## src/rtl/dmem_arbiter.sv

```systemverilog
// -----------------------------------------------------------------------------
// dmem_arbiter
//   Shares one single-port data memory between two requesters:
//     port 0 = CPU load/store path, port 1 = program/data loader (DMA).
//   At most one access per cycle. Round-robin arbitration with optional
//   locked bursts of up to BURST_MAX beats. Read data is registered and
//   returned to the winning port one cycle after the access.
//   A low m0_gnt while m0_req is high stalls the CPU.
//
// Configuration macro:
//   DMEM_ARB_FIXED_PRIO_EN  when defined, port 0 always wins a contest in
//                           IDLE (last-granted history is ignored). Locks
//                           and the burst cap behave identically.
//
// Ports:
//   clk, reset            clock, asynchronous active-low reset
//   mX_req/we/lock        port X request, write enable, keep-ownership hint
//   mX_addr/wdata         port X byte address and write data
//   mX_gnt                port X transfer accepted this cycle
//   mX_rvalid/rdata       port X read response (one cycle after the read)
//   mem_re/we             memory read / write strobes
//   mem_addr/wdata        memory address and write data (winner's, else 0)
//   mem_rdata             memory read data, combinational from mem_addr
// -----------------------------------------------------------------------------
module dmem_arbiter #(
  parameter int unsigned ADDR_W    = 32,
  parameter int unsigned DATA_W    = 32,
  parameter int unsigned BURST_MAX = 4
) (
  input  logic              clk,
  input  logic              reset,
  input  logic              m0_req,
  input  logic              m0_we,
  input  logic              m0_lock,
  input  logic [ADDR_W-1:0] m0_addr,
  input  logic [DATA_W-1:0] m0_wdata,
  output logic              m0_gnt,
  output logic              m0_rvalid,
  output logic [DATA_W-1:0] m0_rdata,
  input  logic              m1_req,
  input  logic              m1_we,
  input  logic              m1_lock,
  input  logic [ADDR_W-1:0] m1_addr,
  input  logic [DATA_W-1:0] m1_wdata,
  output logic              m1_gnt,
  output logic              m1_rvalid,
  output logic [DATA_W-1:0] m1_rdata,
  output logic              mem_re,
  output logic              mem_we,
  output logic [ADDR_W-1:0] mem_addr,
  output logic [DATA_W-1:0] mem_wdata,
  input  logic [DATA_W-1:0] mem_rdata
);

  typedef enum logic [1:0] {IDLE, OWN0, OWN1} state_e;

  localparam logic [4:0] BURST_MAX_W = 5'(BURST_MAX);

  state_e            state_q, state_d;
  logic              last_q, last_d;
  logic [3:0]        beat_q, beat_d;
  logic              resp_v_q, resp_v_d;
  logic              resp_id_q, resp_id_d;
  logic [DATA_W-1:0] rdata_q, rdata_d;

  logic       gnt0, gnt1, xfer, win, win_we, win_lock;
  logic [4:0] beat_inc;

  // NOTE: every signal written here gets a default first, so no path
  // through the block leaves a value unassigned and no latch is inferred.
  always_comb begin
    gnt0      = 1'b0;
    gnt1      = 1'b0;
    state_d   = state_q;
    last_d    = last_q;
    beat_d    = beat_q;

    unique case (state_q)
      IDLE: begin
        if (m0_req && m1_req) begin
`ifdef DMEM_ARB_FIXED_PRIO_EN
          gnt0 = 1'b1;
`else
          // Round-robin: the port that did not win last time goes first.
          if (last_q) gnt0 = 1'b1;
          else        gnt1 = 1'b1;
`endif
        end else begin
          gnt0 = m0_req;
          gnt1 = m1_req;
        end
      end
      OWN0: begin
        if (m0_req) gnt0 = 1'b1;
        else begin
          state_d = IDLE;
          beat_d  = '0;
        end
      end
      OWN1: begin
        if (m1_req) gnt1 = 1'b1;
        else begin
          state_d = IDLE;
          beat_d  = '0;
        end
      end
      default: begin
        state_d = IDLE;
        beat_d  = '0;
      end
    endcase

    // Nothing is granted while reset is held, regardless of requests.
    gnt0     = gnt0 & reset;
    gnt1     = gnt1 & reset;
    xfer     = gnt0 | gnt1;
    win      = gnt1;
    win_we   = win ? m1_we   : m0_we;
    win_lock = win ? m1_lock : m0_lock;
    beat_inc = {1'b0, beat_q} + 5'd1;

    if (xfer) begin
      last_d = win;
      // Keep ownership only while the lock is asserted and the cap is not
      // reached; hitting the cap forces a release back to arbitration.
      if (win_lock && (beat_inc < BURST_MAX_W)) begin
        state_d = win ? OWN1 : OWN0;
        beat_d  = beat_inc[3:0];
      end else begin
        state_d = IDLE;
        beat_d  = '0;
      end
    end

    resp_v_d  = xfer & ~win_we;
    resp_id_d = resp_id_q;
    rdata_d   = rdata_q;
    if (resp_v_d) begin
      resp_id_d = win;
      rdata_d   = mem_rdata;
    end
  end

  // NOTE: state registers use non-blocking assignments so every flop samples
  // the pre-edge values, independent of statement order.
  always_ff @(posedge clk or negedge reset) begin
    if (!reset) begin
      state_q   <= IDLE;
      last_q    <= 1'b1;
      beat_q    <= '0;
      resp_v_q  <= 1'b0;
      resp_id_q <= 1'b0;
      rdata_q   <= '0;
    end else begin
      state_q   <= state_d;
      last_q    <= last_d;
      beat_q    <= beat_d;
      resp_v_q  <= resp_v_d;
      resp_id_q <= resp_id_d;
      rdata_q   <= rdata_d;
    end
  end

  assign m0_gnt    = gnt0;
  assign m1_gnt    = gnt1;
  assign mem_we    = xfer & win_we;
  assign mem_re    = xfer & ~win_we;
  assign mem_addr  = xfer ? (win ? m1_addr  : m0_addr)  : '0;
  assign mem_wdata = xfer ? (win ? m1_wdata : m0_wdata) : '0;

  // The response register never stalls; the non-responding port sees zero.
  assign m0_rvalid = resp_v_q & ~resp_id_q;
  assign m1_rvalid = resp_v_q &  resp_id_q;
  assign m0_rdata  = m0_rvalid ? rdata_q : '0;
  assign m1_rdata  = m1_rvalid ? rdata_q : '0;

endmodule

```

## config.mk

```make
export PLATFORM = ihp-sg13g2
export DESIGN_NAME = dmem_arbiter
export DESIGN_NICKNAME = d
export VERILOG_FILES = /design/src/rtl/dmem_arbiter.sv
export SDC_FILE = /design/constraint.sdc
export NUM_CORES = 1
export LEC_CHECK = 0
export ABC_AREA = 1
export BUFFER_PORTS_ARGS = -buffer_cell sg13g2_buf_2
export CAP_MARGIN = 20
export CORE_ASPECT_RATIO = 0.6
export CORE_MARGIN = 22
export CORE_UTILIZATION = 45
export DETAILED_ROUTE_END_ITERATION = 8
export HOLD_SLACK_MARGIN = 0.08
export PLACE_DENSITY = 0.85
export SLEW_MARGIN = 20
export SYNTH_ARGS = -nofsm -noshare
export SYNTH_HDL_FRONTEND = slang
export SYNTH_SLANG_ARGS = --single-unit
```

## constraint.sdc

```tcl
create_clock -name clk -period 1.55 [get_ports clk]
set_input_delay 0.31 -clock clk [delete_from_list [all_inputs] [get_ports clk]]
set_output_delay 0.31 -clock clk [all_outputs]
set_load 0.1 [all_outputs]
```

## ihp-sg13g2_excerpts/config.mk

```make
# From ihp-sg13g2/config.mk (excerpt)
# The design's config.mk overrides what is set with ?=.
export DONT_USE_CELLS += \
sg13g2_lgcp_1 \
sg13g2_sighold \
sg13g2_slgcp_1 \
sg13g2_dfrbp_2
export MIN_ROUTING_LAYER    ?= Metal2
export MAX_ROUTING_LAYER    ?= Metal5
```

## ihp-sg13g2_excerpts/tech.lef

```lef
# From ihp-sg13g2/lef/sg13g2_tech.lef (excerpt)
LAYER Metal2
  TYPE ROUTING ;
  DIRECTION VERTICAL ;
  PITCH 0.48 ;
  WIDTH 0.20 ;
END Metal2
LAYER Metal3
  TYPE ROUTING ;
  DIRECTION HORIZONTAL ;
  PITCH 0.42 ;
  WIDTH 0.20 ;
END Metal3
LAYER Metal4
  TYPE ROUTING ;
  DIRECTION VERTICAL ;
  PITCH 0.48 ;
  WIDTH 0.20 ;
END Metal4
LAYER Metal5
  TYPE ROUTING ;
  DIRECTION HORIZONTAL ;
  PITCH 0.42 ;
  WIDTH 0.20 ;
END Metal5
# From ihp-sg13g2/lef/sg13g2_stdcell.lef (excerpt)
SITE CoreSite
  CLASS CORE ;
  SIZE 0.48 BY 3.78 ;
END CoreSite
```

## ihp-sg13g2_excerpts/setRC.tcl

```tcl
# From ihp-sg13g2/setRC.tcl (excerpt)
# Resistance in kohm and capacitance in pF, per um of wire. Final timing uses extracted values instead.
set_layer_rc -layer Metal2 -resistance 2.53519E-03 -capacitance 1.69121E-04
set_layer_rc -layer Metal3 -resistance 1.54329E-03 -capacitance 1.82832E-04
set_layer_rc -layer Metal4 -resistance 6.31424E-04 -capacitance 1.66454E-04
set_layer_rc -layer Metal5 -resistance 6.84051E-04 -capacitance 8.57431E-05
set_wire_rc -signal -resistance 2.07259E-03 -capacitance 1.73072E-04
set_wire_rc -clock -resistance 2.48603E-03 -capacitance 1.44812E-04
```

## ihp-sg13g2_excerpts/cells.lib

```liberty
/* Excerpt of the cell library that the flow read, with its values unchanged. It holds, for a
   selection of cell families, the type with the most total area after synthesis of the first run.
   Some cells of the worst setup path after synthesis of the first run are included. Some of that
   path's arcs have their delay table, in full. The other tables are samples, cut to their first
   index points. Other cells, attributes and tables are omitted. */
/* ihp-sg13g2/lib/sg13g2_stdcell_typ_1p20V_25C.lib */
library (sg13g2_stdcell_typ_1p20V_25C) {
  delay_model : table_lookup;
  capacitive_load_unit (1,pf);
  leakage_power_unit : "1pW";
  time_unit : "1ns";
  voltage_unit : "1V";
  input_threshold_pct_fall : 50;
  input_threshold_pct_rise : 50;
  nom_temperature : 25;
  nom_voltage : 1.2;
  output_threshold_pct_fall : 50;
  output_threshold_pct_rise : 50;
  slew_lower_threshold_pct_fall : 20;
  slew_lower_threshold_pct_rise : 20;
  slew_upper_threshold_pct_fall : 80;
  slew_upper_threshold_pct_rise : 80;
  operating_conditions (sg13g2_stdcell_typ_1p20V_25C) {
    process : 1;
    temperature : 25;
    voltage : 1.2;
  }
  lu_table_template (TIMING_DELAY_7x7ds1) {
    variable_1 : input_net_transition;
    variable_2 : total_output_net_capacitance;
  }
  power_lut_template (passive_POWER_7x1ds1) {
    variable_1 : input_transition_time;
  }
  cell (sg13g2_a21oi_1) {
    area : 9.072;
    cell_leakage_power : 114.477;
    pin (Y) {
      direction : "output";
      function : "!((A1*A2)+B1)";
      max_capacitance : 0.3;
    }
    pin (A1) {
      direction : "input";
      capacitance : 0.00301392;
      rise_capacitance : 0.00298592;
      fall_capacitance : 0.00304192;
    }
    pin (A2) {
      direction : "input";
      capacitance : 0.00304949;
      rise_capacitance : 0.00309582;
      fall_capacitance : 0.00300316;
    }
    pin (B1) {
      direction : "input";
      capacitance : 0.00287829;
      rise_capacitance : 0.0029488;
      fall_capacitance : 0.00280779;
    }
  }
  cell (sg13g2_buf_1) {
    area : 7.2576;
    pin (X) {
      direction : "output";
      function : "A";
      max_capacitance : 0.3;
      timing () {
        related_pin : "A";
        timing_sense : positive_unate;
        timing_type : combinational;
        cell_fall (TIMING_DELAY_7x7ds1) {
          index_1 ("0.0186, 0.0966, 0.174, 0.3294, 0.6408, 1.263, 2.5074");
          index_2 ("0.001, 0.0234, 0.039, 0.0648, 0.108, 0.18, 0.3");
          values ( \
            "0.0526983, 0.107891, 0.142774, 0.200168, 0.296146, 0.455843, 0.722237", \
            "0.0854813, 0.142136, 0.177085, 0.234525, 0.330515, 0.491617, 0.756459", \
            "0.105421, 0.163464, 0.198522, 0.256115, 0.352066, 0.511884, 0.778005", \
            "0.132725, 0.194589, 0.229552, 0.287209, 0.383192, 0.54323, 0.809102", \
            "0.16867, 0.237272, 0.27227, 0.32979, 0.425438, 0.585066, 0.851331", \
            "0.212305, 0.292907, 0.329177, 0.387075, 0.482603, 0.641712, 0.908017", \
            "0.262584, 0.362418, 0.402889, 0.463657, 0.559591, 0.719389, 0.985341" \
          );
        }
      }
    }
    pin (A) {
      direction : "input";
      capacitance : 0.00226339;
      rise_capacitance : 0.00229273;
      fall_capacitance : 0.00223405;
    }
  }
  cell (sg13g2_dfrbpq_1) {
    area : 48.9888;
    cell_leakage_power : 510.516;
    pin (Q) {
      direction : "output";
      function : "IQ";
      max_capacitance : 0.3;
    }
    pin (CLK) {
      direction : "input";
      capacitance : 0.00276968;
      rise_capacitance : 0.00296935;
      fall_capacitance : 0.00253673;
      internal_power () {
        rise_power (passive_POWER_7x1ds1) {
          index_1 ("0.0186, 0.0966");
          values ( \
            "0.0110468, 0.0106605" \
          );
        }
      }
    }
    pin (D) {
      direction : "input";
      capacitance : 0.00141962;
      rise_capacitance : 0.00140953;
      fall_capacitance : 0.00142972;
    }
    pin (RESET_B) {
      direction : "input";
      capacitance : 0.00508666;
      rise_capacitance : 0.00509659;
      fall_capacitance : 0.00507838;
    }
    ff (IQ,IQN) {
      clear : "RESET_B'";
      clocked_on : "CLK";
      next_state : "D";
    }
  }
  cell (sg13g2_inv_1) {
    area : 5.4432;
    pin (Y) {
      direction : "output";
      function : "!(A)";
      max_capacitance : 0.3;
      timing () {
        related_pin : "A";
        timing_sense : negative_unate;
        timing_type : combinational;
        cell_fall (TIMING_DELAY_7x7ds1) {
          index_1 ("0.0186, 0.0966, 0.174, 0.3294, 0.6408, 1.263, 2.5074");
          index_2 ("0.001, 0.0234, 0.039, 0.0648, 0.108, 0.18, 0.3");
          values ( \
            "0.0198838, 0.0721482, 0.106608, 0.163526, 0.258838, 0.417664, 0.68239", \
            "0.0396842, 0.11785, 0.155482, 0.21366, 0.309006, 0.467732, 0.732414", \
            "0.0504068, 0.151895, 0.196172, 0.259858, 0.357974, 0.517016, 0.781368", \
            "0.0639681, 0.20284, 0.259958, 0.33725, 0.447722, 0.613551, 0.87889", \
            "0.0825663, 0.278092, 0.355484, 0.457674, 0.59548, 0.788178, 1.07181", \
            "0.10692, 0.382434, 0.493138, 0.633677, 0.820791, 1.06594, 1.40599", \
            "0.138582, 0.518518, 0.678865, 0.883179, 1.1421, 1.4823, 1.92415" \
          );
        }
      }
    }
    pin (A) {
      direction : "input";
      capacitance : 0.00286745;
      rise_capacitance : 0.0029192;
      fall_capacitance : 0.00281571;
    }
  }
  cell (sg13g2_nand2_1) {
    area : 7.2576;
    cell_leakage_power : 81.2456;
    pin (Y) {
      direction : "output";
      function : "!(A*B)";
      max_capacitance : 0.3;
    }
    pin (A) {
      direction : "input";
      capacitance : 0.00288593;
      rise_capacitance : 0.00292764;
      fall_capacitance : 0.00284422;
    }
    pin (B) {
      direction : "input";
      capacitance : 0.00297812;
      rise_capacitance : 0.00309603;
      fall_capacitance : 0.0028602;
    }
  }
  cell (sg13g2_nor2b_1) {
    area : 9.072;
    pin (Y) {
      direction : "output";
      function : "!(A+!B_N)";
      max_capacitance : 0.3;
      timing () {
        related_pin : "B_N";
        timing_sense : positive_unate;
        timing_type : combinational;
        cell_rise (TIMING_DELAY_7x7ds1) {
          index_1 ("0.0186, 0.0966, 0.174, 0.3294, 0.6408, 1.263, 2.5074");
          index_2 ("0.001, 0.0234, 0.039, 0.0648, 0.108, 0.18, 0.3");
          values ( \
            "0.0718906, 0.203199, 0.292994, 0.441362, 0.689935, 1.10338, 1.79305", \
            "0.105429, 0.236985, 0.327056, 0.475574, 0.724119, 1.13847, 1.82787", \
            "0.126989, 0.258726, 0.348764, 0.49739, 0.746092, 1.15988, 1.85035", \
            "0.15766, 0.290193, 0.380441, 0.529099, 0.777586, 1.19165, 1.88131", \
            "0.199678, 0.335331, 0.425212, 0.574097, 0.822785, 1.23694, 1.92687", \
            "0.257633, 0.399417, 0.489182, 0.638048, 0.887326, 1.3009, 1.99071", \
            "0.33249, 0.488753, 0.578974, 0.728364, 0.977157, 1.39116, 2.08124" \
          );
        }
      }
    }
    pin (A) {
      direction : "input";
      capacitance : 0.00292348;
      rise_capacitance : 0.00299738;
      fall_capacitance : 0.00284958;
    }
    pin (B_N) {
      direction : "input";
      capacitance : 0.00226593;
      rise_capacitance : 0.00229613;
      fall_capacitance : 0.00223574;
    }
  }
  cell (sg13g2_o21ai_1) {
    area : 9.072;
    cell_leakage_power : 126.64;
    pin (Y) {
      direction : "output";
      function : "!((A1+A2)*B1)";
      max_capacitance : 0.3;
    }
    pin (A1) {
      direction : "input";
      capacitance : 0.00337155;
      rise_capacitance : 0.00346418;
      fall_capacitance : 0.00327892;
    }
    pin (A2) {
      direction : "input";
      capacitance : 0.0033406;
      rise_capacitance : 0.00352754;
      fall_capacitance : 0.00315366;
    }
    pin (B1) {
      direction : "input";
      capacitance : 0.00320963;
      rise_capacitance : 0.00329962;
      fall_capacitance : 0.00311964;
    }
  }
}
```

Use of the excerpt's cells after synthesis of the first run.
Instances and area: dfrbpq_1 (number 39, total area 1910.6 µm²); a21oi_1 (number 66, total area 598.8 µm²); o21ai_1 (number 65, total area 589.7 µm²); nand2_1 (number 81, total area 587.9 µm²); inv_1 (number 105, total area 571.5 µm²); buf_1 (number 8, total area 58.1 µm²); nor2b_1 (number 3, total area 27.2 µm²); other types (12) (number 149, total area 1413.4 µm²); all cells (number 516, total area 5757.1 µm²).

Worst setup path after synthesis of the first run, arc by arc. OpenSTA, ideal clock, no wires.

Path type: flip-flop to output port. Clock arrival at the launching flip-flop: 0.0000 ns.

Arcs: dfrbpq_1 (arc CLK->Q, edge in and out rise->rise, slew at the input 0.0000 ns, output load 0.0054 pF, arc delay 0.1601 ns, arrival at the output 0.1601 ns); nor2b_1 (arc B_N->Y, edge in and out rise->rise, slew at the input 0.0340 ns, output load 0.1029 pF, arc delay 0.6675 ns, arrival at the output 0.8276 ns); inv_1 (arc A->Y, edge in and out rise->fall, slew at the input 0.8467 ns, output load 0.0124 pF, arc delay 0.2035 ns, arrival at the output 1.0311 ns); buf_1 (arc A->X, edge in and out fall->fall, slew at the input 0.1697 ns, output load 0.0284 pF, arc delay 0.1736 ns, arrival at the output 1.2047 ns); nor2_1 (arc B->Y, edge in and out fall->rise, slew at the input 0.0964 ns, output load 0.1000 pF, arc delay 0.6447 ns, arrival at the output 1.8494 ns).

Arrival: 1.8494 ns. Required time: 1.2400 ns. Slack: -0.6094 ns.

==> results_dict.tcl, run 1 <==
set metrics [dict create \
    cts.repair.resized 83 \
    die_h_um 132 \
    yosysSeqAreaShare 0.332 \
    die_w_um 190 \
    synth.ff_latch_count 39 \
    synth_cell_type_count 19 \
    status "stopped before the end" \
    synth.avg_cell_area_sq_um 11.2 \
    syn_nets 684 \
    start_util 0.474 \
    cts_setup_buffers 23 \
    lastStage "4_1_cts" \
    error "[ERROR DPL-0038] Utilization greater than 100%, impossible to legalize" \
    clock_path_buffers 2 \
    synth_warnings 1 \
    ctsHtreeMaxLevel 3 \
    cts_root_buffer "buf_8" \
    syn-cell-area_sq_um 5760 \
    port_buffers 301 \
    cts_inserted_buffers 9 \
    num_rows 22 \
    dpl.hpwl_um 29100 \
    ctsHoldBuffers 0 \
    syn_inst 516 \
    cts.sinks 39 \
    io_pins 302 \
    routabilityCongestion 0.651 \
]
==> synthesized netlist by cell type <==
master | n | area (sq um)
inv_1 | 105 | 572
nor2b_1 | 3 | 27.2
buf_2 | 20 | 181
nand2b_1 | 1 | 9.07
buf_1 | 8 | 58.1
nor2_2 | 1 | 10.9
inv_4 | 1 | 10.9
a21o_1 | 1 | 12.7
dfrbpq_1 | 39 | 1910
a21oi_1 | 66 | 599
nor2_1 | 68 | 494
nand2_2 | 4 | 43.5
nor3_2 | 1 | 16.3
buf_8 | 11 | 259
nand2_1 | 81 | 588
o21ai_1 | 65 | 590
xnor2_1 | 1 | 14.5
nand3_1 | 39 | 354
inv_2 | 1 | 7.26
==> through the flow <==
step | std cells | setup WS (ns) | hold WS (ns) | instance area (sq um)
floorplan | 516 | -0.152 | 0.264 | 6190
global placement | 867 | -0.00795 | 0.276 | 11700
detailed placement | 870 | -0.471 | 0.282 | 11700
==> logic make-up after synthesis <==
group,Yosys count,share of synthesized area
DFF,39,0.332
and+or+nand+nor,198,0.268
AOI/OAI and AO/OA,132,0.209
buffers and inverters,146,0.189
xor gates and xnor gates,1,0.00252
==> run 2, diff against run 1 <==
--- a/config.mk
+++ b/config.mk
@@ -8,12 +8,10 @@
 export ABC_AREA = 1
 export BUFFER_PORTS_ARGS = -buffer_cell sg13g2_buf_2
 export CAP_MARGIN = 20
-export CORE_ASPECT_RATIO = 0.6
 export CORE_MARGIN = 22
-export CORE_UTILIZATION = 45
+export CORE_UTILIZATION = 40
 export DETAILED_ROUTE_END_ITERATION = 8
-export HOLD_SLACK_MARGIN = 0.08
-export PLACE_DENSITY = 0.85
+export PLACE_DENSITY_LB_ADDON = 0.15
 export SLEW_MARGIN = 20
 export SYNTH_ARGS = -nofsm -noshare
 export SYNTH_HDL_FRONTEND = slang
==> results_dict.tcl, run 2 <==
set metrics [dict create \
    synth_top_cell_area_share 0.332 \
    crit_path_end_kind "output port" \
    grt_max_degree 9 \
    totalWireLength_um 34500 \
    area_delta_synth_final_pct 121 \
    cts.sinks 39 \
    num_rows 31 \
    seqPwrFrac 0.269 \
    synth_cell_type_count 19 \
    drtPass1Iterations 5 \
    dpl.hpwl_um 23800 \
    fin_skew_ns 0.00574 \
    violations "setup timing" \
    crit_required_ns 1.24 \
    tap_cells 0 \
    synth.ff_latch_count 39 \
    synthFlopType "dfrbpq_1" \
    worst_pin_slew_ns 0.315 \
    slew_headroom 0.874 \
    fillCellCount 331 \
    ir_drop_mv 38.9 \
    setup_ws_ns -0.245 \
    slew_viol_final 0 \
    synth_top_cell_by_area "dfrbpq_1" \
    num_vias 5485 \
    critPathBufInv 4 \
    routabilityCongestion 0.721 \
    tns_ns -7.75 \
    layout_commonest_cell "buf_2" \
    diodes 0 \
    fin_crit_sh 1.16 \
    die_h_um 164 \
    gr-total-overflow 0 \
    syn-cell-area_sq_um 5760 \
    cts_root_buffer "buf_4" \
    pwr-share-comb 0.675 \
    p_per_area_nw_per_um2 631 \
    rsz0062_at_grt "yes" \
    fin_nets 1050 \
    maxCapViolations 0 \
    finalHoldViolations 0 \
    critPathKind "reg -> out" \
    worstSetupStartpointType "flop" \
    finalSetupViolCount 66 \
    slowest_stage "dfrbpq_2" \
    grt_pass1_wl_um 43400 \
    viasPerCell 6.23 \
    clock_path_buffers 2 \
    max_stage_delay_ns 0.20 \
    final_layout_size_suffix_gt1_frac 0.535 \
    reg.largest.list "rdata_q (32), beat_q (2), state_q (2)" \
    drv_fanout 0 \
    place_inst 857 \
    synth_warnings 1 \
    post_dp_cell_area_sq_um 11700 \
    synth.avg_cell_area_sq_um 11.2 \
    coreArea_sq_um 14000 \
    crit_chain "inv_4 -> nand3_1 -> nor2_2 -> buf_8 -> buf_4 -> o21ai_1 -> a21oi_2 -> buf_16" \
    routedLengthmetal2_um 16100 \
    yosysSeqAreaShare 0.332 \
    crit_fanout 8 \
    groute.usage.overall 0.152 \
    largest_register "rdata_q" \
    wire_per_inst_um 39.1 \
    clk_pin_slew_ns 0.04 \
    clkPwrFrac 0.056 \
    yosys-top-cells-count "105 x inv_1, 81 x nand2_1, 68 x nor2_1" \
    final_cells 881 \
    postRouteAntennaNets 0 \
    internal_power_w 0.00440 \
    metal3WireLength_um 14300 \
    cellLeakagePower_nw 302 \
    post-route-min-period_ns 1.80 \
    switching_share 0.452 \
    final_cell_mix "235 x buf_2, 105 x inv_1, 81 x buf_16" \
    routed-wl-metal4_um 3790 \
    crit_family "buffers and inverters" \
    synth_most_common_cell "inv_1" \
    ctsHtreeMaxLevel 3 \
    syn_nets 684 \
    cts_tree "built" \
    drc 0 \
    max_freq_mhz 557 \
    start_util 0.411 \
    drt_iter0_drc 618 \
    cts_inserted_buffers 9 \
    port_buffers 301 \
    io_pins 302 \
    yosys-top-cells-area "dfrbpq_1 33%, a21oi_1 10%, o21ai_1 10%" \
    hp-class "in -> reg" \
    die_w_um 164 \
    clk_latency_ns 0.22 \
    crit_arrival_ns 1.49 \
    status "finished with violations" \
    power_switching_w 0.00363 \
    grt_pass1_vias 5146 \
    final_area_sq_um 12700 \
    largest_register_ff_count 32 \
    syn_inst 516 \
    die_area_sq_um 26900 \
    antenna_found_initial 0 \
]
## run 2: cell counts after synthesis
No cell type changed its count.
## run 2: tightest hold or removal path, cell delays in order
cell     delay [ns]
buf_2          0.06
nand3_1        0.04
nand2_1        0.04
## run 2: cell families after synthesis
group           synth area share
compound gates             0.209
xor+xnor                 0.00252
buf+inv                    0.189
flops                      0.332
simple gates               0.268
## run 2: what timing repair did
action                                 CTS  global route
hold buffers                             0             0
cloned                                   0             0
gates resized for setup                 59            33
pin swaps                                7             7
endpoints found under the hold margin    0             0
setup buffers                           13             4
setup endpoints to repair               66            96
## run 2: worst paths after layout
path	endpoint	from	cells past startpoint	slack (ns)
setup / recovery	mem_addr[19]	state_q[0]	8	-0.25
hold / removal	rdata_q[6]	mem_rdata[6]	3	0.26
setup reg to reg	rdata_q[13]	state_q[0]	11	0.07
hold reg to reg	rdata_q[7]	rdata_q[7]	2	0.29
max in group asynchronous	rdata_q[29]	reset	4	0.48
min in group asynchronous	last_q	reset	2	0.51
## run 2: cell type report
class	count	area [sq um]	share of cell area
clock inverter	1	5.44	0.000428
multi-input combinational	331	3240	0.254
clock buffer	9	131	0.0103
timing repair buffer	394	6840	0.538
sequential	39	1910	0.150
inverter	107	591	0.0465
## run 2: per-layer routing
metal   global-route usage  part of all wire  up-vias
Metal2               0.384              0.47     2635
Metal5                   0            0.0083        -
Metal1                   -                 -     2351
Metal4              0.0194              0.11       26
Metal3               0.226              0.41      473
## run 2: per-stage QoR
step	setup WS [ns]	utilization	power [W]	hold slack [ns]
after detailed placement	-0.0482	0.834	0.00698	0.278
after floorplan	-0.152	-	0.00491	0.264
after CTS	-0.0440	0.886	0.00770	0.250
final	-0.245	0.908	0.00803	0.261
after global routing	-0.344	0.908	0.00828	0.234
after global placement	0.00328	0.834	0.00686	0.276
## run 2: power groups by stage
stage	sequential (W)	combinational [W]	clock, W
2_1_floorplan	0.00210	0.00281	0
3_3_place_gp	0.00214	0.00472	0
3_5_place_dp	0.00216	0.00482	0
4_1_cts	0.00215	0.00510	0.000451
5_1_grt	0.00219	0.00561	0.000487
6_report	0.00216	0.00542	0.000446
No activity file was read; power rests on OpenSTA's default activity.
==> run 3, diff against run 2 <==
--- a/config.mk
+++ b/config.mk
@@ -12,6 +12,8 @@
 export CORE_UTILIZATION = 40
 export DETAILED_ROUTE_END_ITERATION = 8
 export PLACE_DENSITY_LB_ADDON = 0.15
+export REMOVE_ABC_BUFFERS = 1
+export SKIP_CTS_REPAIR_TIMING = 1
 export SLEW_MARGIN = 20
 export SYNTH_ARGS = -nofsm -noshare
 export SYNTH_HDL_FRONTEND = slang
==> results_dict.tcl, run 3 (same netlist as run 2, synthesis figures left out) <==
set metrics [dict create \
    holdWs_ns 0.260 \
    crit_path_end_kind "output port" \
    die_h_um 164 \
    worst_pin_slew_ns 0.297 \
    postRouteAntennaNets 0 \
    dpl.hpwl_um 23300 \
    min_to "rdata_q[24]" \
    slowest_stage "dfrbpq_2" \
    min_from "mem_rdata[24]" \
    max_freq_mhz 576 \
    area_delta_synth_final_pct 119 \
    reg2reg_to "rdata_q[1]" \
    die_w_um 164 \
    fin_nets 1068 \
    num_rows 31 \
    ir_drop_mv 12.0 \
    slew_headroom 0.882 \
    post-route-min-period_ns 1.74 \
    routabilityCongestion 0.737 \
    totalWireLength_um 31800 \
    reg.largest.list "rdata_q (32), beat_q (2), state_q (2)" \
    layout_commonest_cell "buf_2" \
    reg2reg_depth 13 \
    num_vias 5176 \
    fin_skew_ns 0.00381 \
    violations "setup timing" \
    rr_startpoint "state_q[0]" \
    antenna_found_initial 0 \
    hp-class "in -> reg" \
    drc 0 \
    largest_register "rdata_q" \
    max_stage_delay_ns 0.20 \
    die_area_sq_um 26900 \
    use_metal4 0 \
    slew_viol_final 0 \
    tap_cells 0 \
    ctsHtreeMaxLevel 3 \
    io_pins 302 \
    grt_max_degree 9 \
    rsz0062_at_grt "yes" \
    top_usage_layer "Metal2" \
    setup_ws_ns -0.185 \
    final_cell_mix "250 x buf_2, 104 x inv_1, 82 x buf_16" \
    coreArea_sq_um 14000 \
    crit_fanout 8 \
    power.total_w 0.00783 \
    dpl_worst_slack_ns -0.156 \
    crit_family "buffers and inverters" \
    startpoint "state_q[0]" \
    maxCapViolations 0 \
    drv_fanout 0 \
    cts_root_buffer "buf_4" \
    wire_per_inst_um 35.4 \
    grt_pass1_vias 4678 \
    crit_chain "inv_4 -> nand3_1 -> buf_2 -> nor2_2 -> buf_8 -> buf_16 -> buf_8 -> o21ai_1 -> a21oi_2 -> buf_16" \
    diodes 0 \
    cellLeakagePower_nw 304 \
    crit_arrival_ns 1.43 \
    drtPass1Iterations 5 \
    critPathKind "reg -> out" \
    worstSetupStartpointType "flop" \
    viasPerCell 5.76 \
    cp_num_cells 10 \
    final_layout_size_suffix_gt1_frac 0.489 \
    grt_pass1_wl_um 36200 \
    drt_iter0_drc 447 \
    start_util 0.411 \
    clock_path_buffers 2 \
    metal2_usage 0.279 \
    clk_latency_ns 0.22 \
    cts_tree "built" \
    cts.sinks 39 \
    p_per_area_nw_per_um2 620 \
    critPathBufInv 6 \
    clk_pin_slew_ns 0.04 \
    reg2reg_setup_slack_ns -0.01 \
    gr-total-overflow 0 \
    finalHoldViolations 0 \
    groute.usage.overall 0.126 \
    finalSetupViolCount 68 \
    holdPathStages 3 \
    status "finished with violations" \
    port_buffers 301 \
    largest_register_ff_count 32 \
    crit_required_ns 1.24 \
    gr-usage-metal3 0.232 \
    cts_inserted_buffers 9 \
    fin_crit_sh 1.12 \
]
run 3: area by class of cell:
cell class,count,area (sq um)
Clock inverter,1,5.44
Inverter,107,593
Sequential cell,39,1910
Multi-Input combinational cell,331,3120
Clock buffer,9,131
Timing Repair Buffer,412,6860
Fill cell,338,1390
run 3: worst max path at each step:
| stage | endpoint | slack [ns] |
|---|---|---|
| 3_3_place_gp | mem_addr[24] | -0.11 |
| 3_5_place_dp | mem_addr[31] | -0.16 |
| 6_report | mem_wdata[13] | -0.19 |
| 5_1_grt | mem_addr[11] | -0.28 |
| 2_1_floorplan | mem_re | -2.04 |
| 4_1_cts | mem_addr[31] | -0.27 |
run 3: worst register-to-register path, stage by stage, from the launching register on:
cell and delay (ns):
dfrbpq_2 0.20, inv_4 0.03, nand3_1 0.10, buf_2 0.11, nor2_2 0.11, buf_8 0.12, buf_16 0.08, buf_16 0.07
nand2_2 0.06, nand2_2 0.05, buf_2 0.11, buf_1 0.19, nand3_1 0.14, nand2_1 0.07
run 3: layer usage:
| layer | up-vias | wire (um) |
|---|---|---|
| Metal4 | 12 | 1800 |
| Metal2 | 2504 | 14500 |
| Metal3 | 264 | 15300 |
| Metal5 | - | 213 |
| Metal1 | 2396 | - |
run 3: power by group:
group          switching, W  internal [W]  total (W)
registers          0.000182       0.00197    0.00215
clock network      0.000211      0.000214   0.000426
logic               0.00311       0.00214    0.00525
run 3: through the flow:
step	instance area [sq um]	TNS (ns)	util	cells
floorplan	5260	-221.02	-	477
global placement	11200	-4.93	0.801	868
finish	12600	-8.60	0.901	899
CTS	11400	-13.34	0.811	878
global route	12600	-14.91	0.901	899
detailed placement	11200	-7.25	0.801	868
